[src/rtl/fetch_stage.sv]
// Instruction-fetch stage: PC register, redirect target selection, IF/ID pipeline
// register, misaligned-target trap and saturating redirect/stall counters.
module fetch_stage #(
  parameter int unsigned ADDR_WIDTH = 32,
  parameter logic [31:0] RESET_PC   = 32'h0000_0000,
  parameter logic [31:0] TRAP_PC    = 32'h0000_0080,
  parameter int unsigned CNT_WIDTH  = 16
) (
  input  logic                  clk_i,
  input  logic                  rst_i,
  input  logic                  stall_i,
  input  logic                  branch_taken_i,
  input  logic                  jump_i,
  input  logic                  jumpr_i,
  input  logic [ADDR_WIDTH-1:0] ex_pc_plus4_i,
  input  logic [31:0]           ex_imm_i,
  input  logic [25:0]           jump_index_i,
  input  logic [ADDR_WIDTH-1:0] jr_addr_i,
  output logic [ADDR_WIDTH-1:0] instr_addr_o,
  input  logic [31:0]           instr_i,
  output logic                  id_valid_o,
  output logic [31:0]           id_instr_o,
  output logic [ADDR_WIDTH-1:0] id_pc_plus4_o,
  output logic                  trap_o,
  output logic [CNT_WIDTH-1:0]  redirect_cnt_o,
  output logic [CNT_WIDTH-1:0]  stall_cnt_o
);

  localparam logic [ADDR_WIDTH-1:0] PcStep   = ADDR_WIDTH'(4);
  localparam logic [ADDR_WIDTH-1:0] ResetPc  = RESET_PC[ADDR_WIDTH-1:0];
  localparam logic [ADDR_WIDTH-1:0] TrapPc   = TRAP_PC[ADDR_WIDTH-1:0];
  localparam logic [CNT_WIDTH-1:0]  CntOne   = CNT_WIDTH'(1);

  logic [ADDR_WIDTH-1:0] pc_q, pc_d;
  logic                  id_valid_q, id_valid_d;
  logic [31:0]           id_instr_q, id_instr_d;
  logic [ADDR_WIDTH-1:0] id_pc_plus4_q, id_pc_plus4_d;
  logic                  trap_q, trap_d;
  logic [CNT_WIDTH-1:0]  redirect_cnt_q, redirect_cnt_d;
  logic [CNT_WIDTH-1:0]  stall_cnt_q, stall_cnt_d;

  logic [ADDR_WIDTH-1:0] pc_plus4;
  logic [31:0]           imm_shifted;
  logic [ADDR_WIDTH-1:0] branch_tgt;
  logic [ADDR_WIDTH-1:0] jump_tgt;
  logic [ADDR_WIDTH-1:0] target;
  logic                  redirect;

  assign pc_plus4    = pc_q + PcStep;
  assign imm_shifted = {ex_imm_i[29:0], 2'b00};
  assign branch_tgt  = ex_pc_plus4_i + imm_shifted[ADDR_WIDTH-1:0];

  // At the minimum width the jump index fills the whole address.
  if (ADDR_WIDTH > 28) begin : g_jump_upper
    assign jump_tgt = {ex_pc_plus4_i[ADDR_WIDTH-1:28], jump_index_i, 2'b00};
  end else begin : g_jump_full
    assign jump_tgt = {jump_index_i, 2'b00};
  end

  assign redirect = jumpr_i | jump_i | branch_taken_i;

  always_comb begin
    target = branch_tgt;
    if (jumpr_i) begin
      target = jr_addr_i;
    end else if (jump_i) begin
      target = jump_tgt;
    end
  end

  always_comb begin
    pc_d           = pc_plus4;
    trap_d         = 1'b0;
    id_valid_d     = 1'b1;
    id_instr_d     = instr_i;
    id_pc_plus4_d  = pc_plus4;
    redirect_cnt_d = redirect_cnt_q;
    stall_cnt_d    = stall_cnt_q;

    if (redirect) begin
      // Redirect beats stall: the wrong-path fetch in IF/ID is squashed to a NOP.
      if (target[1:0] != 2'b00) begin
        pc_d   = TrapPc;
        trap_d = 1'b1;
      end else begin
        pc_d = target;
      end
      id_valid_d    = 1'b0;
      id_instr_d    = 32'h0;
      id_pc_plus4_d = '0;
    end else if (stall_i) begin
      pc_d          = pc_q;
      id_valid_d    = id_valid_q;
      id_instr_d    = id_instr_q;
      id_pc_plus4_d = id_pc_plus4_q;
    end

    if (redirect && (redirect_cnt_q != '1)) begin
      redirect_cnt_d = redirect_cnt_q + CntOne;
    end
    if (stall_i && (stall_cnt_q != '1)) begin
      stall_cnt_d = stall_cnt_q + CntOne;
    end
  end

  always_ff @(posedge clk_i) begin
    if (rst_i) begin
      pc_q           <= ResetPc;
      id_valid_q     <= 1'b0;
      id_instr_q     <= 32'h0;
      id_pc_plus4_q  <= '0;
      trap_q         <= 1'b0;
      redirect_cnt_q <= '0;
      stall_cnt_q    <= '0;
    end else begin
      pc_q           <= pc_d;
      id_valid_q     <= id_valid_d;
      id_instr_q     <= id_instr_d;
      id_pc_plus4_q  <= id_pc_plus4_d;
      trap_q         <= trap_d;
      redirect_cnt_q <= redirect_cnt_d;
      stall_cnt_q    <= stall_cnt_d;
    end
  end

  assign instr_addr_o   = pc_q;
  assign id_valid_o     = id_valid_q;
  assign id_instr_o     = id_instr_q;
  assign id_pc_plus4_o  = id_pc_plus4_q;
  assign trap_o         = trap_q;
  assign redirect_cnt_o = redirect_cnt_q;
  assign stall_cnt_o    = stall_cnt_q;

endmodule

[config.mk]
export PLATFORM = ihp-sg13g2
export DESIGN_NAME = fetch_stage
export DESIGN_NICKNAME = d
export VERILOG_FILES = /design/src/rtl/fetch_stage.sv
export SDC_FILE = /design/constraint.sdc
export NUM_CORES = 1
export LEC_CHECK = 0
export BUFFER_PORTS_ARGS = -buffer_cell sg13g2_buf_2
export CORE_MARGIN = 20
export CORE_UTILIZATION = 25
export CTS_CLUSTER_SIZE = 7
export DETAILED_ROUTE_END_ITERATION = 12
export HOLD_SLACK_MARGIN = 0.05
export PLACE_DENSITY = 0.48
export SLEW_MARGIN = 20
export SYNTH_ARGS = -nofsm -noshare
export SYNTH_HDL_FRONTEND = slang
export SYNTH_SLANG_ARGS = --single-unit
[constraint.sdc]
create_clock -name clk_i -period 3 [get_ports clk_i]
set_input_delay 0.6 -clock clk_i [delete_from_list [all_inputs] [get_ports clk_i]]
set_output_delay 0.6 -clock clk_i [all_outputs]
set_load 0.005 [all_outputs]
---- Word level (Yosys, flattened, before mapping) ----
Cells that the tools add are included.
word-level totals
  bits in registers ....................... 130
  word-level logic and storage cells ...... 28
  input port bits ......................... 160
  output and inout bits ................... 130
cells by class
  eq/ne operators ......................... 3
  bitwise logic cells ..................... 3
  add/subtract/negate cells ............... 4
  multiplexer cells ....................... 6
  reduce and logical (&&, ||, !) cells .... 5
operator list
  operator               count
  $mux 32                5
  $add 16x1->16 const B  2
  $add 32x3->32 const B  1
  $add 32x32->32         1
  $ne 16x16->1 const B   2
  $reduce_or 2->1        2
  $logic_and 1x1->1      2
  $ne 2x1->1 const B     1
  $or 1x1->1             2
  $reduce_bool 2->1      1
  $mux 1                 1
  $not 1->1              1

---- Logic depth before layout (Yosys ltp) ----
Gate-level depths: netlist (run 1).
  word-level depth ........................ 6
  mapped depth ............................ 21
  mapped depth without buffers ............ 16

---- Worst setup path after synthesis (run 1) ----
No wires, ideal clock.
  kind .................................... input port to flip-flop
  from .................................... input port ex_pc_plus4_i[13]
  to ...................................... register pc_q[30], in the netlist instr_addr_o[30]
  stages on the path ...................... 20
  arrival time ............................ 2774 ps
  setup time .............................. 117 ps
  slack ................................... 110 ps
  cell sequence ........................... buf_4 -> and2_1 -> nor3_1 -> nor4_2 -> o21ai_1 -> o21ai_1 -> a221oi_1 -> nand3b_1 -> buf_4 -> a221oi_1 -> buf_2 -> nor4_2 -> or4_1 -> a221oi_1 -> buf_2 -> o21ai_1 -> a21oi_2 -> xnor2_1 -> mux2_1 -> and2_1
on the way
  word-level cells in the longest chain between the ends .. 5
ends and longest elaborated chain
  element               RTL line  RTL
  from (decl)           15        input logic [ADDR_WIDTH-1:0] ex_pc_plus4_i,
  $add 32x32->32        51        assign branch_tgt = ex_pc_plus4_i + imm_shifted[ADDR_WIDTH-1:0];
  $mux 32               66        end else if (jump_i) begin
  $mux 32               64        if (jumpr_i) begin
  $mux 32               82        if (target[1:0] != 2'b00) begin
  $mux 32               80        if (redirect) begin
  to (signal assigned)  108       pc_q <= ResetPc;
  to (signal assigned)  116       pc_q <= pc_d;
  to (decl)             34        logic [ADDR_WIDTH-1:0] pc_q, pc_d;
No other way between the ends.
A chain may end at the register's enable or synchronous reset.

---- Final worst setup path (run 1) ----
  from .................................... input port ex_pc_plus4_i[6]
  to ...................................... register pc_q[31], in the netlist instr_addr_o[31]
Same word-level chain as after synthesis.

==> reports/qor_table.md, run 1 <==
| Item | This run |
|:---|:---|
| Final Max Tran Viols | 0 |
| Worst-case setup margin in the final layout | 0.197 ns |
| Initial Utilization | 25.4% |
| Slowest cell delay on critical path | 0.25 ns |
| Placed Area | 19400 sq um |
| Largest net degree at the start of global routing | 17 |
| Vert. Die Dim | 289 microns |
| Vias after detailed routing | 8503 |
| Flop and latch count out of synthesis | 126 |
| Clock Tree Buf Depth | 3 |
| Critical path buffer and inverter count | 5 |
| Number of violations of the max-capacitance limit | 0 |
| Violations in the final reports | max-fanout violations |
| Final total power | 5.12 mW |
| Number of core rows | 65 |
| Share of post-route cells with drive strength above 1 | 21.3% |
| GPL Wtd Cong | 0.588 |
| Placed wire-length estimate after detailed placement | 36800 microns |
| Number of endpoints with negative hold slack in the final report | 0 |
| Hold path depth | 2 |
| WS Path Type | primary input to flop |
| Clock network fraction of total power | 43.4% |
| DRC violation count after routing | 0 |
| GR Overflow Total | 0 |
| Cts bufs inserted | 49 |
| Floorplan die width | 289 microns |
| Std-Cell Core Area | 61100 sq um |
| Switching share of total power | 18.9% |
| Initial drt markers | 279 |
| Max-fanout violation count | 1 |
| R2R Setup Slk | 0.30 ns |
| I/O pins | 290 |
| Post-CTS Setup Bufs | 0 |
| Gate power share | 10.9% |
| Largest delay share family, worst path | simple AND/OR/NAND/NOR gates |
| Vias per cell | 5.19 |
| Net switching power | 0.968 mW |
| Mean instance size in the synthesized netlist | 13.9 sq um |
| Peak ir drop on the vdd network | 0.00350 V |
| Fill count | 4145 |
| Number of tap cells added at floorplan | 0 |
| # port buffers | 283 |
| FF-to-FF path depth | 16 |
| Worst hold path type | flop to flop |
| Required @ worst endpoint | 3.25 ns |
| Register area share after synthesis | 39.7% |
| Final Setup Violations | 0 |
| Synthesized cell area | 15500 sq um |
| Outcome | finished with violations |
| Transition time of the tightest slew-check pin | 0.401 ns |
| Post-Route WL | 43300 microns |
| Leading cell types by total area after synthesis | dfrbpq_1 (40%), nor2_1 (9.1%), xnor2_1 (8.6%) |
| Number of placed instances, taps included | 1583 |
| Max-slew headroom at the worst pin | 84.0% |
| Wire length of the first global-routing pass | 63700 microns |
| Antenna violations before repair | 0 |
| Sum of negative setup slack | 0 ns |
| Share of Yosys cell area claimed by the top area cell type | 39.7% |
| Clock Latency Late Sink | 0.38 ns |
| Achievable clock frequency | 357 MHz |
| Number of nets in the final layout | 1797 |
| Reg2Reg Launch Point | instr_addr_o[2]$_SDFFE_PP0P_ |
| Arr. time, crit path | 3.05 ns |
| Clock root cell | buf_8 |
| Number of diodes added for antenna fixing | 0 |
| Number of hold-repair buffers added at the cts stage | 0 |
| Part of the cycle the worst path needs | 93.4% |
| Area of the die | 83700 sq um |
| Reg2reg end | instr_addr_o[30]$_SDFFE_PP0P_ |
| Total power per unit cell area | 245 nW/um^2 |
| Yosys warnings | 1 |
| Most instantiated library cell after synthesis | nor2_1 |
| Slowest cell on crit path | or4_1 |
| Most instantiated flip-flop cell in the synthesis netlist | dfrbpq_1 |
| Total GRT Usage | 6.74% |
| Worst Clk Skew | 0.00876 ns |
| Post-cts sizing count | 0 |
| Clock sink count | 126 |
| Worst-path maximum fanout | 5 |
| Largest area contributor in the synthesized netlist | dfrbpq_1 |
| Post-layout min period | 2.80 ns |
| Internal cell power | 4.15 mW |
| Post-route insts no fill | 1637 |
| Sequential group share of total power | 45.7% |
| RSZ-0062 raised after global routing | no |
| H-tree levels | 5 |
| Cells along the critical path | buf_2 > buf_2 > or2_1 > and3_1 > and2_1 > a221oi_1 > buf_1 > o21ai_1 > a221oi_1 > nand3b_1 > a221oi_1 > buf_2 > nor4_2 > or4_1 > a221oi_1 > buf_2 > nor2_1 > or4_1 > and3_2 > a21o_1 > nand3_1 |
| Area delta synth->final | 34.5% |
| Clock tree from TritonCTS | done |
| Synthesized netlist cell count | 1118 |
| Standby leakage power | 2590 nW |
| Clock slew seen by the registers of the worst setup and hold paths | 0.02 ns |
| Element type at the critical path start | primary input |
| Launch instance of the worst min-delay path | id_valid_o$_SDFFE_PP0N_ |
| Sink of the worst hold path | id_valid_o$_SDFFE_PP0N_ |
| Number of unique standard cell types used by synthesis | 36 |
| Pre-antenna DRT Iters | 4 |
| Routed len/inst | 26.4 microns |
| Remaining number of nets flagged by the antenna check after routing | 0 |
| Vias in the first global route | 9075 |
| Non-Filler Cell Area, Final | 20900 sq um |
| Post-Place Worst Slack | -0.212 ns |
| Critical path capture point type | flop |
| Ranking of synthesized cells by instance count | nor2_1 (195), a21oi_1 (128), dfrbpq_1 (126), xnor2_1 (92), o21ai_1 (84) |
==> sequential cells by signal, summed over array words and instances (netlist names) <==
| register | flops |
|---|---|
| instr_addr_o | 30 |
| id_valid_o | 1 |
| id_instr_o | 32 |
| redirect_cnt_o | 16 |
| stall_cnt_o | 16 |
| trap_o | 1 |
| id_pc_plus4_o | 30 |
==> tightest hold or removal path, stage by stage (launching register included) <==
cell	delay, ns
dfrbpq_1	0.17
inv_1	0.03
a21oi_1	0.05
==> power by group through the flow <==
stage	Clock (mW)	Sequential [mW]	Combinational (mW)
2_1_floorplan	0	2.35	0.340
3_3_place_gp	0	2.36	0.558
3_5_place_dp	0	2.36	0.561
4_1_cts	2.26	2.34	0.564
5_1_grt	2.35	2.34	0.630
6_report	2.22	2.34	0.559
==> cells in the final DEF (no fill, tap or decap), types with 21 or more instances in the layout <==
cell type / count
a21oi_1: 128
and2_1: 25
buf_1: 132
buf_2: 290
buf_8: 34
dfrbpq_1: 126
inv_1: 44
nand2_1: 82
nand2b_1: 21
nand3_1: 31
nor2_1: 195
nor2b_1: 42
nor3_1: 26
o21ai_1: 84
tiehi: 126
xnor2_1: 92
xor2_1: 37
==> cell type report <==
cell class              count  area [sq um]  area share, %
inverters                  42           229           1.09
multi-input cells         865          8420           40.3
tie cells                 130           943           4.52
repair buffers            423          3610           17.3
clock inverters             2          10.9         0.0521
flip-flops and latches    126          6170           29.5
clock buffers              49          1500           7.20
==> layer usage <==
layer / wire [microns] / global-route usage (%) / up-vias
Metal1: - / - / 4700
Metal2: 22300 / 15.6 / 3750
Metal3: 20500 / 11.6 / 53
Metal4: 538 / 0.0665 / 0
Metal5: 0 / 0 / -
==> stage by stage <==
step                      util (%)  hold slack, ns
after floorplan                  -           0.282
after global placement        31.7           0.288
after detailed placement      31.7           0.286
after CTS                     34.2           0.293
after global routing          34.2           0.305
final                         34.2           0.289
==> how the worst max path moves through the flow <==
stage / start / to / slack (ns) / cells after the start
2_1_floorplan: ex_pc_plus4_i[13] / instr_addr_o[30]$_SDFFE_PP0P_ / 0.11 / 20
3_3_place_gp: ex_imm_i[9] / instr_addr_o[30]$_SDFFE_PP0P_ / -0.17 / 19
3_5_place_dp: ex_pc_plus4_i[8] / instr_addr_o[30]$_SDFFE_PP0P_ / -0.21 / 19
4_1_cts: ex_pc_plus4_i[8] / instr_addr_o[30]$_SDFFE_PP0P_ / 0.19 / 19
5_1_grt: ex_pc_plus4_i[8] / instr_addr_o[31]$_SDFFE_PP0P_ / 0.006 / 20
6_report: ex_pc_plus4_i[6] / instr_addr_o[31]$_SDFFE_PP0P_ / 0.20 / 21
==> kinds of logic after synthesis <==
kind of cell           count (synthesis)  synth area share [%]
other                                  2                0.0935
buffers and inverters                125                  5.96
flip-flops                           126                  39.7
AND/OR/NAND/NOR                      474                  25.6
XOR/XNOR                             129                  12.1
AO/OA/AOI/OAI                        258                  16.1
multiplexers                           4                 0.467
Power figures use the tool's default switching activity.
==> inputs of run 2 (changes only) <==
--- a/config.mk
+++ b/config.mk
@@ -6,12 +6,14 @@
 export NUM_CORES = 1
 export LEC_CHECK = 0
 export BUFFER_PORTS_ARGS = -buffer_cell sg13g2_buf_2
+export CELL_PAD_IN_SITES_DETAIL_PLACEMENT = 1
+export CELL_PAD_IN_SITES_GLOBAL_PLACEMENT = 2
 export CORE_MARGIN = 20
 export CORE_UTILIZATION = 25
 export CTS_CLUSTER_SIZE = 7
 export DETAILED_ROUTE_END_ITERATION = 12
 export HOLD_SLACK_MARGIN = 0.05
-export PLACE_DENSITY = 0.48
+export PLACE_DENSITY = 0.69
 export SLEW_MARGIN = 20
 export SYNTH_ARGS = -nofsm -noshare
 export SYNTH_HDL_FRONTEND = slang
==> constraint.sdc (replaced) <==
create_clock -name clk_i -period 2.8 [get_ports clk_i]
set_input_delay 0.56 -clock clk_i [delete_from_list [all_inputs] [get_ports clk_i]]
set_output_delay 0.56 -clock clk_i [all_outputs]
set_load 0.005 [all_outputs]
==> run 2 against run 1 <==
Clock power increased by 8%; largest power group unchanged; the run still ends with max-fanout violations unresolved; utilization increased by 0.51 points; first-iteration DRC count increased by 44%; flip-flop and latch count unchanged; register-to-register slack got worse by 0.06 ns; via count increased by 3.9%; non-clock buffer count increased by 27; largest cell class unchanged.
==> reports/qor_table.md, run 2 (same netlist as run 1, synthesis figures left out) <==
| Item | This run |
|:---|:---|
| R2R Setup Slk | 0.24 ns |
| Most common cell after layout, fill and taps aside | buf_2 |
| DRC violation count after routing | 0 |
| Total area of multi-input combinational cells | 8460 sq um |
| Worst Clk Skew | 0.00471 ns |
| Number of endpoints with negative hold slack in the final report | 0 |
| Clock sink count | 126 |
| Initial drt markers | 401 |
| Antenna violations before repair | 0 |
| Violations in the final reports | max-fanout violations |
| Fill count | 4616 |
| Commonest non-fill, non-tap cells in the layout | buf_2 (289), nor2_1 (192), buf_1 (156) |
| Final Setup Violations | 0 |
| RSZ-0062 raised after global routing | yes |
| Remaining number of nets flagged by the antenna check after routing | 0 |
| Number of tap cells added at floorplan | 0 |
| Sink of the worst hold path | id_valid_o$_SDFFE_PP0N_ |
| WS Path Type | primary input to flop |
| Transition time of the tightest slew-check pin | 0.346 ns |
| Wire length of the first global-routing pass | 68700 microns |
| Arr. time, crit path | 3.01 ns |
| Post-Route WL | 46300 microns |
| GRT Max-Usage Layer | Metal2 |
| Number of violations of the max-capacitance limit | 0 |
| Vert. Die Dim | 289 microns |
| Reg2Reg Launch Point | instr_addr_o[15]$_SDFFE_PP0P_ |
| Routed len/inst | 27.8 microns |
| Required @ worst endpoint | 3.05 ns |
| Critical path capture point type | flop |
| Outcome | finished with violations |
| Final Max Tran Viols | 0 |
| Peak ir drop on the vdd network | 0.00469 V |
| Clock Latency Late Sink | 0.37 ns |
| H-tree levels | 5 |
| Non-Filler Cell Area, Final | 21200 sq um |
| Part of the cycle the worst path needs | 98.7% |
| Floorplan die width | 289 microns |
| Placed Area | 19500 sq um |
| Pre-antenna DRT Iters | 4 |
| Largest net degree at the start of global routing | 17 |
| Max-fanout violation count | 1 |
| Area of the die | 83700 sq um |
| Std-Cell Core Area | 61100 sq um |
| Metal3 layer usage reported by global route | 12.3% |
| Initial Utilization | 25.4% |
| Number of diodes added for antenna fixing | 0 |
| I/O pins | 290 |
| GPL Wtd Cong | 0.577 |
| # port buffers | 283 |
| Worst-path maximum fanout | 5 |
| Vias per cell | 5.31 |
| Achievable clock frequency | 362 MHz |
| Number of nets in the final layout | 1824 |
| Combined flip-flop and latch cell area | 6170 sq um |
| Cts bufs inserted | 49 |
| Max-slew headroom at the worst pin | 86.2% |
| FF-to-FF path depth | 16 |
| Total power per unit cell area | 261 nW/um^2 |
| Element type at the critical path start | primary input |
| Standby leakage power | 2440 nW |
| Post-route insts no fill | 1664 |
| Metal2 demand-to-capacity share in global routing | 17.0% |
| Vias after detailed routing | 8832 |
| Number of flip-flops in the largest register | 32 |
| Number of placed instances, taps included | 1602 |
| Clock Tree Buf Depth | 3 |
| Number of core rows | 65 |
| Clock root cell | buf_8 |
| Vias in the first global route | 9661 |
| Clock slew seen by the registers of the worst setup and hold paths | 0.02 ns |
| Post-layout min period | 2.76 ns |
| Clock tree from TritonCTS | done |
| Area delta synth->final | 36.5% |
| Placed wire-length estimate after detailed placement | 39300 microns |
| GR Overflow Total | 0 |
| Worst hold path type | flop to flop |
| Share of post-route cells with drive strength above 1 | 21.6% |
| Total GRT Usage | 7.20% |
| Fraction of Metal4 tracks used by global routing | 0% |
| Hold path depth | 2 |
| Reg2reg end | instr_addr_o[30]$_SDFFE_PP0P_ |
| Number of hold-repair buffers added at the cts stage | 0 |
| Launch instance of the worst min-delay path | id_valid_o$_SDFFE_PP0N_ |
-- run 2: cell types whose count changed in the layout (fill, tap and decap cells not counted), moves of 2 or more --
cell,change
nor2_1,-3
a21oi_1,-3
buf_8,+2
nor2_2,+3
a21oi_2,+3
buf_1,+24
-- run 2: power by group --
group / switching [mW] / internal (mW)
Clock: 0.690 / 1.69
Sequential: 0.0240 / 2.49
Combinational: 0.343 / 0.289
-- run 2: cell type report --
class,instances,area share [%]
Sequential cell,126,29.1
Clock inverter,2,0.0514
Tie cell,130,4.45
Clock buffer,49,7.10
Multi-Input combinational cell,865,39.9
Inverter,42,1.08
Timing Repair Buffer,450,18.3
-- run 2: routing by layer --
layer	share of wire [%]	wire length, microns
Metal2	51	23800
Metal3	47	21900
Metal4	1.4	657
Metal5	0.030	14
-- run 2: metrics by stage --
stage / hold WS [ns] / TNS, ns / setup WS, ns / util (%) / total power [mW]
3_3_place_gp: 0.288 / -2.36 / -0.423 / 31.9 / 3.14
3_5_place_dp: 0.297 / -2.65 / -0.462 / 31.9 / 3.15
6_report: 0.306 / 0 / 0.0367 / 34.7 / 5.53
2_1_floorplan: 0.282 / -0.0542 / -0.0323 / - / 2.89
5_1_grt: 0.321 / -0.382 / -0.112 / 34.7 / 5.74
4_1_cts: 0.304 / 0 / 0.0220 / 34.4 / 5.56
-- run 2: worst max path at each step --
| stage | endpoint | from | slack (ns) |
|---|---|---|---|
| 2_1_floorplan | instr_addr_o[30]$_SDFFE_PP0P_ | ex_imm_i[4] | -0.03 |
| 5_1_grt | instr_addr_o[31]$_SDFFE_PP0P_ | ex_pc_plus4_i[8] | -0.11 |
| 3_3_place_gp | instr_addr_o[30]$_SDFFE_PP0P_ | ex_imm_i[6] | -0.42 |
| 4_1_cts | instr_addr_o[31]$_SDFFE_PP0P_ | ex_imm_i[9] | 0.02 |
| 3_5_place_dp | instr_addr_o[30]$_SDFFE_PP0P_ | ex_imm_i[6] | -0.46 |
| 6_report | instr_addr_o[31]$_SDFFE_PP0P_ | ex_imm_i[6] | 0.04 |
-- run 2: critical path, cell delays in order --
cell      delay [ns]
buf_8           0.05
xor2_1          0.12
and3_2          0.18
and2_1          0.09
a221oi_1        0.07
buf_2           0.10
o21ai_1         0.12
a221oi_1        0.09
nand3b_1        0.12
buf_4           0.10
a221oi_1        0.16
buf_2           0.14
nor3_2          0.04
or4_1           0.22
a221oi_1        0.16
buf_2           0.14
nor2_2          0.06
or4_1           0.22
and3_2          0.11
a21o_1          0.12
nand3_1         0.04
-- run 2: repair_timing --
item,in CTS,in global routing
resized for setup,0,11
pin swaps,3,31
setup endpoints to repair,3,6
setup buffers,2,9
==> inputs of run 3 (changes only) <==
--- a/config.mk
+++ b/config.mk
@@ -14,6 +14,7 @@
 export DETAILED_ROUTE_END_ITERATION = 12
 export HOLD_SLACK_MARGIN = 0.05
 export PLACE_DENSITY = 0.69
+export RECOVER_POWER = 50
 export SLEW_MARGIN = 20
 export SYNTH_ARGS = -nofsm -noshare
 export SYNTH_HDL_FRONTEND = slang
==> run 3 against run 2 <==
The run still ends with max-fanout violations unresolved; design area is 1.0% lower; worst setup slack improved by 0.0017 ns; flip-flop and latch count is the same; register-to-register slack about the same; sequential power about the same; critical path depth is the same; largest cell class unchanged.
==> reports/qor_table.md, run 3 (same netlist as run 1, synthesis figures left out) <==
| Item | This run |
|:---|:---|
| Metal2 Wirelength | 23400 microns |
| Part of the cycle the worst path needs | 98.6% |
| Clock root cell | buf_8 |
| Largest net degree at the start of global routing | 17 |
| Initial Utilization | 25.4% |
| H-tree levels | 5 |
| Routed len/inst | 27.7 microns |
| Violations in the final reports | max-fanout violations |
| Clock slew seen by the registers of the worst setup and hold paths | 0.02 ns |
| Clock Latency Late Sink | 0.37 ns |
| Share of post-route cells with drive strength above 1 | 14.6% |
| Number of flip-flops in the largest register | 32 |
| Reg2Reg Launch Point | instr_addr_o[2]$_SDFFE_PP0P_ |
| Element type at the critical path start | primary input |
| Detailed-routed wire length on Metal3 | 21800 microns |
| GPL Wtd Cong | 0.577 |
| Required @ worst endpoint | 3.05 ns |
| # port buffers | 283 |
| Post-layout min period | 2.76 ns |
| Vias per cell | 5.30 |
| DRC violation count after routing | 0 |
| Vias after detailed routing | 8814 |
| Crit-path most repeated cell | a221oi_1 |
| Remaining number of nets flagged by the antenna check after routing | 0 |
| Number of hold-repair buffers added at the cts stage | 0 |
| Arr. time, crit path | 3.01 ns |
| Worst hold path type | flop to flop |
| Total area of multi-input combinational cells | 8460 sq um |
| Max-fanout violation count | 1 |
| Number of tap cells added at floorplan | 0 |
| Worst Clk Skew | 0.00434 ns |
| Standby leakage power | 2450 nW |
| Floorplan die width | 289 microns |
| Post-Route WL | 46100 microns |
| I/O pins | 290 |
| Total GRT Usage | 7.20% |
| Outcome | finished with violations |
| Slowest cell delay on critical path | 0.22 ns |
| Clock Tree Buf Depth | 3 |
| Critical path capture point type | flop |
| Antenna violations before repair | 0 |
| Std-Cell Core Area | 61100 sq um |
| Pre-antenna DRT Iters | 4 |
| Number of violations of the max-capacitance limit | 0 |
| Cells along the critical path | buf_8 > xor2_1 > and3_2 > and2_1 > a221oi_1 > buf_2 > o21ai_1 > a221oi_1 > nand3b_1 > buf_4 > a221oi_1 > buf_2 > nor3_2 > or4_1 > a221oi_1 > buf_2 > nor2_2 > or4_1 > and3_2 > a21o_1 > nand3_1 |
| Number of core rows | 65 |
| Peak ir drop on the vdd network | 0.00469 V |
| Vert. Die Dim | 289 microns |
| Number of endpoints with negative hold slack in the final report | 0 |
| Post-Place Worst Slack | -0.462 ns |
| GR Overflow Total | 0 |
| Wire length of the first global-routing pass | 68700 microns |
| Clock sink count | 126 |
| Clock tree from TritonCTS | done |
| Combined flip-flop and latch cell area | 6170 sq um |
| Transition time of the tightest slew-check pin | 0.341 ns |
| Slowest cell on crit path | or4_1 |
| Final total power | 5.52 mW |
| Vias in the first global route | 9661 |
| Commonest non-fill, non-tap cells in the layout | buf_1 (273), nor2_1 (192), buf_2 (172) |
| Final Max Tran Viols | 0 |
| Area of the die | 83700 sq um |
| Launch instance of the worst min-delay path | id_valid_o$_SDFFE_PP0N_ |
| Cts bufs inserted | 49 |
| Worst-case setup margin in the final layout | 0.0384 ns |
| Area delta synth->final | 35.1% |
| Most common cell after layout, fill and taps aside | buf_1 |
| Critical path origin | ex_imm_i[6] |
| Number of diodes added for antenna fixing | 0 |
| Initial drt markers | 422 |
| Max-slew headroom at the worst pin | 86.4% |
| Fill count | 4642 |
| Placed wire-length estimate after detailed placement | 39300 microns |
| Final Setup Violations | 0 |
| WS Path Type | primary input to flop |
| Worst-path maximum fanout | 5 |
| RSZ-0062 raised after global routing | yes |
| Achievable clock frequency | 362 MHz |
| Number of nets in the final layout | 1824 |
| Total power per unit cell area | 263 nW/um^2 |
| Detailed-routed wire length on Metal4 | 890 microns |
-- run 3: cell count changes in the layout (fill, tap and decap cells not counted) --
cell | before | now
buf_1 | 156 | 273
buf_2 | 289 | 172
-- run 3: final timing paths --
path	to	slack, ns	cells after the start
worst max register to register	instr_addr_o[30]$_SDFFE_PP0P_	0.25	16
worst max-delay path	instr_addr_o[31]$_SDFFE_PP0P_	0.04	21
worst min-delay path	id_valid_o$_SDFFE_PP0N_	0.30	2
worst min register to register	id_valid_o$_SDFFE_PP0N_	0.30	2
-- run 3: power by group --
group | internal, mW | total [mW] | switching [mW]
clock | 1.69 | 2.39 | 0.691
combinational | 0.283 | 0.625 | 0.342
sequential | 2.49 | 2.51 | 0.0236
total | 4.46 | 5.52 | 1.06
-- run 3: per-layer routing --
layer	global-route usage [%]	part of all wire (%)
Metal2	17.0	51
Metal3	12.3	47
Metal4	0	1.9
Metal5	0	0.030
-- run 3: metrics by stage --
step	setup TNS, ns	util [%]	cells	hold WS [ns]	instance area [sq um]
after floorplan	-0.0542	-	1246	0.282	16500
after global placement	-2.36	31.9	1602	0.288	19500
after detailed placement	-2.65	31.9	1602	0.297	19500
after CTS	0	34.4	1655	0.304	21000
after global routing	-0.382	34.4	1664	0.320	21000
final	0	34.4	1664	0.305	21000
-- run 3: final cells by class --
type                       instances  share of cell area, %
sequential                       126                   29.4
clock inverter                     2                 0.0519
timing repair buffer             450                   17.5
tie                              130                   4.50
multi-input combinational        865                   40.3
inverter                          42                   1.09
clock buffer                      49                   7.17
-- run 3: repair_timing --
item	in CTS	in global routing
setup buffers	2	9
endpoints found under the setup margin	3	6
resized for setup	0	11
pin swaps	3	31
-- run 3: critical path: cells and delay by family --
| kind | cells | cell delay (ns) |
|---|---|---|
| AOI/OAI and AO/OA | 6 | 0.71 |
| buffers and inverters | 5 | 0.53 |
| and+or+nand+nor | 9 | 1.08 |
| xor gates and xnor gates | 1 | 0.12 |
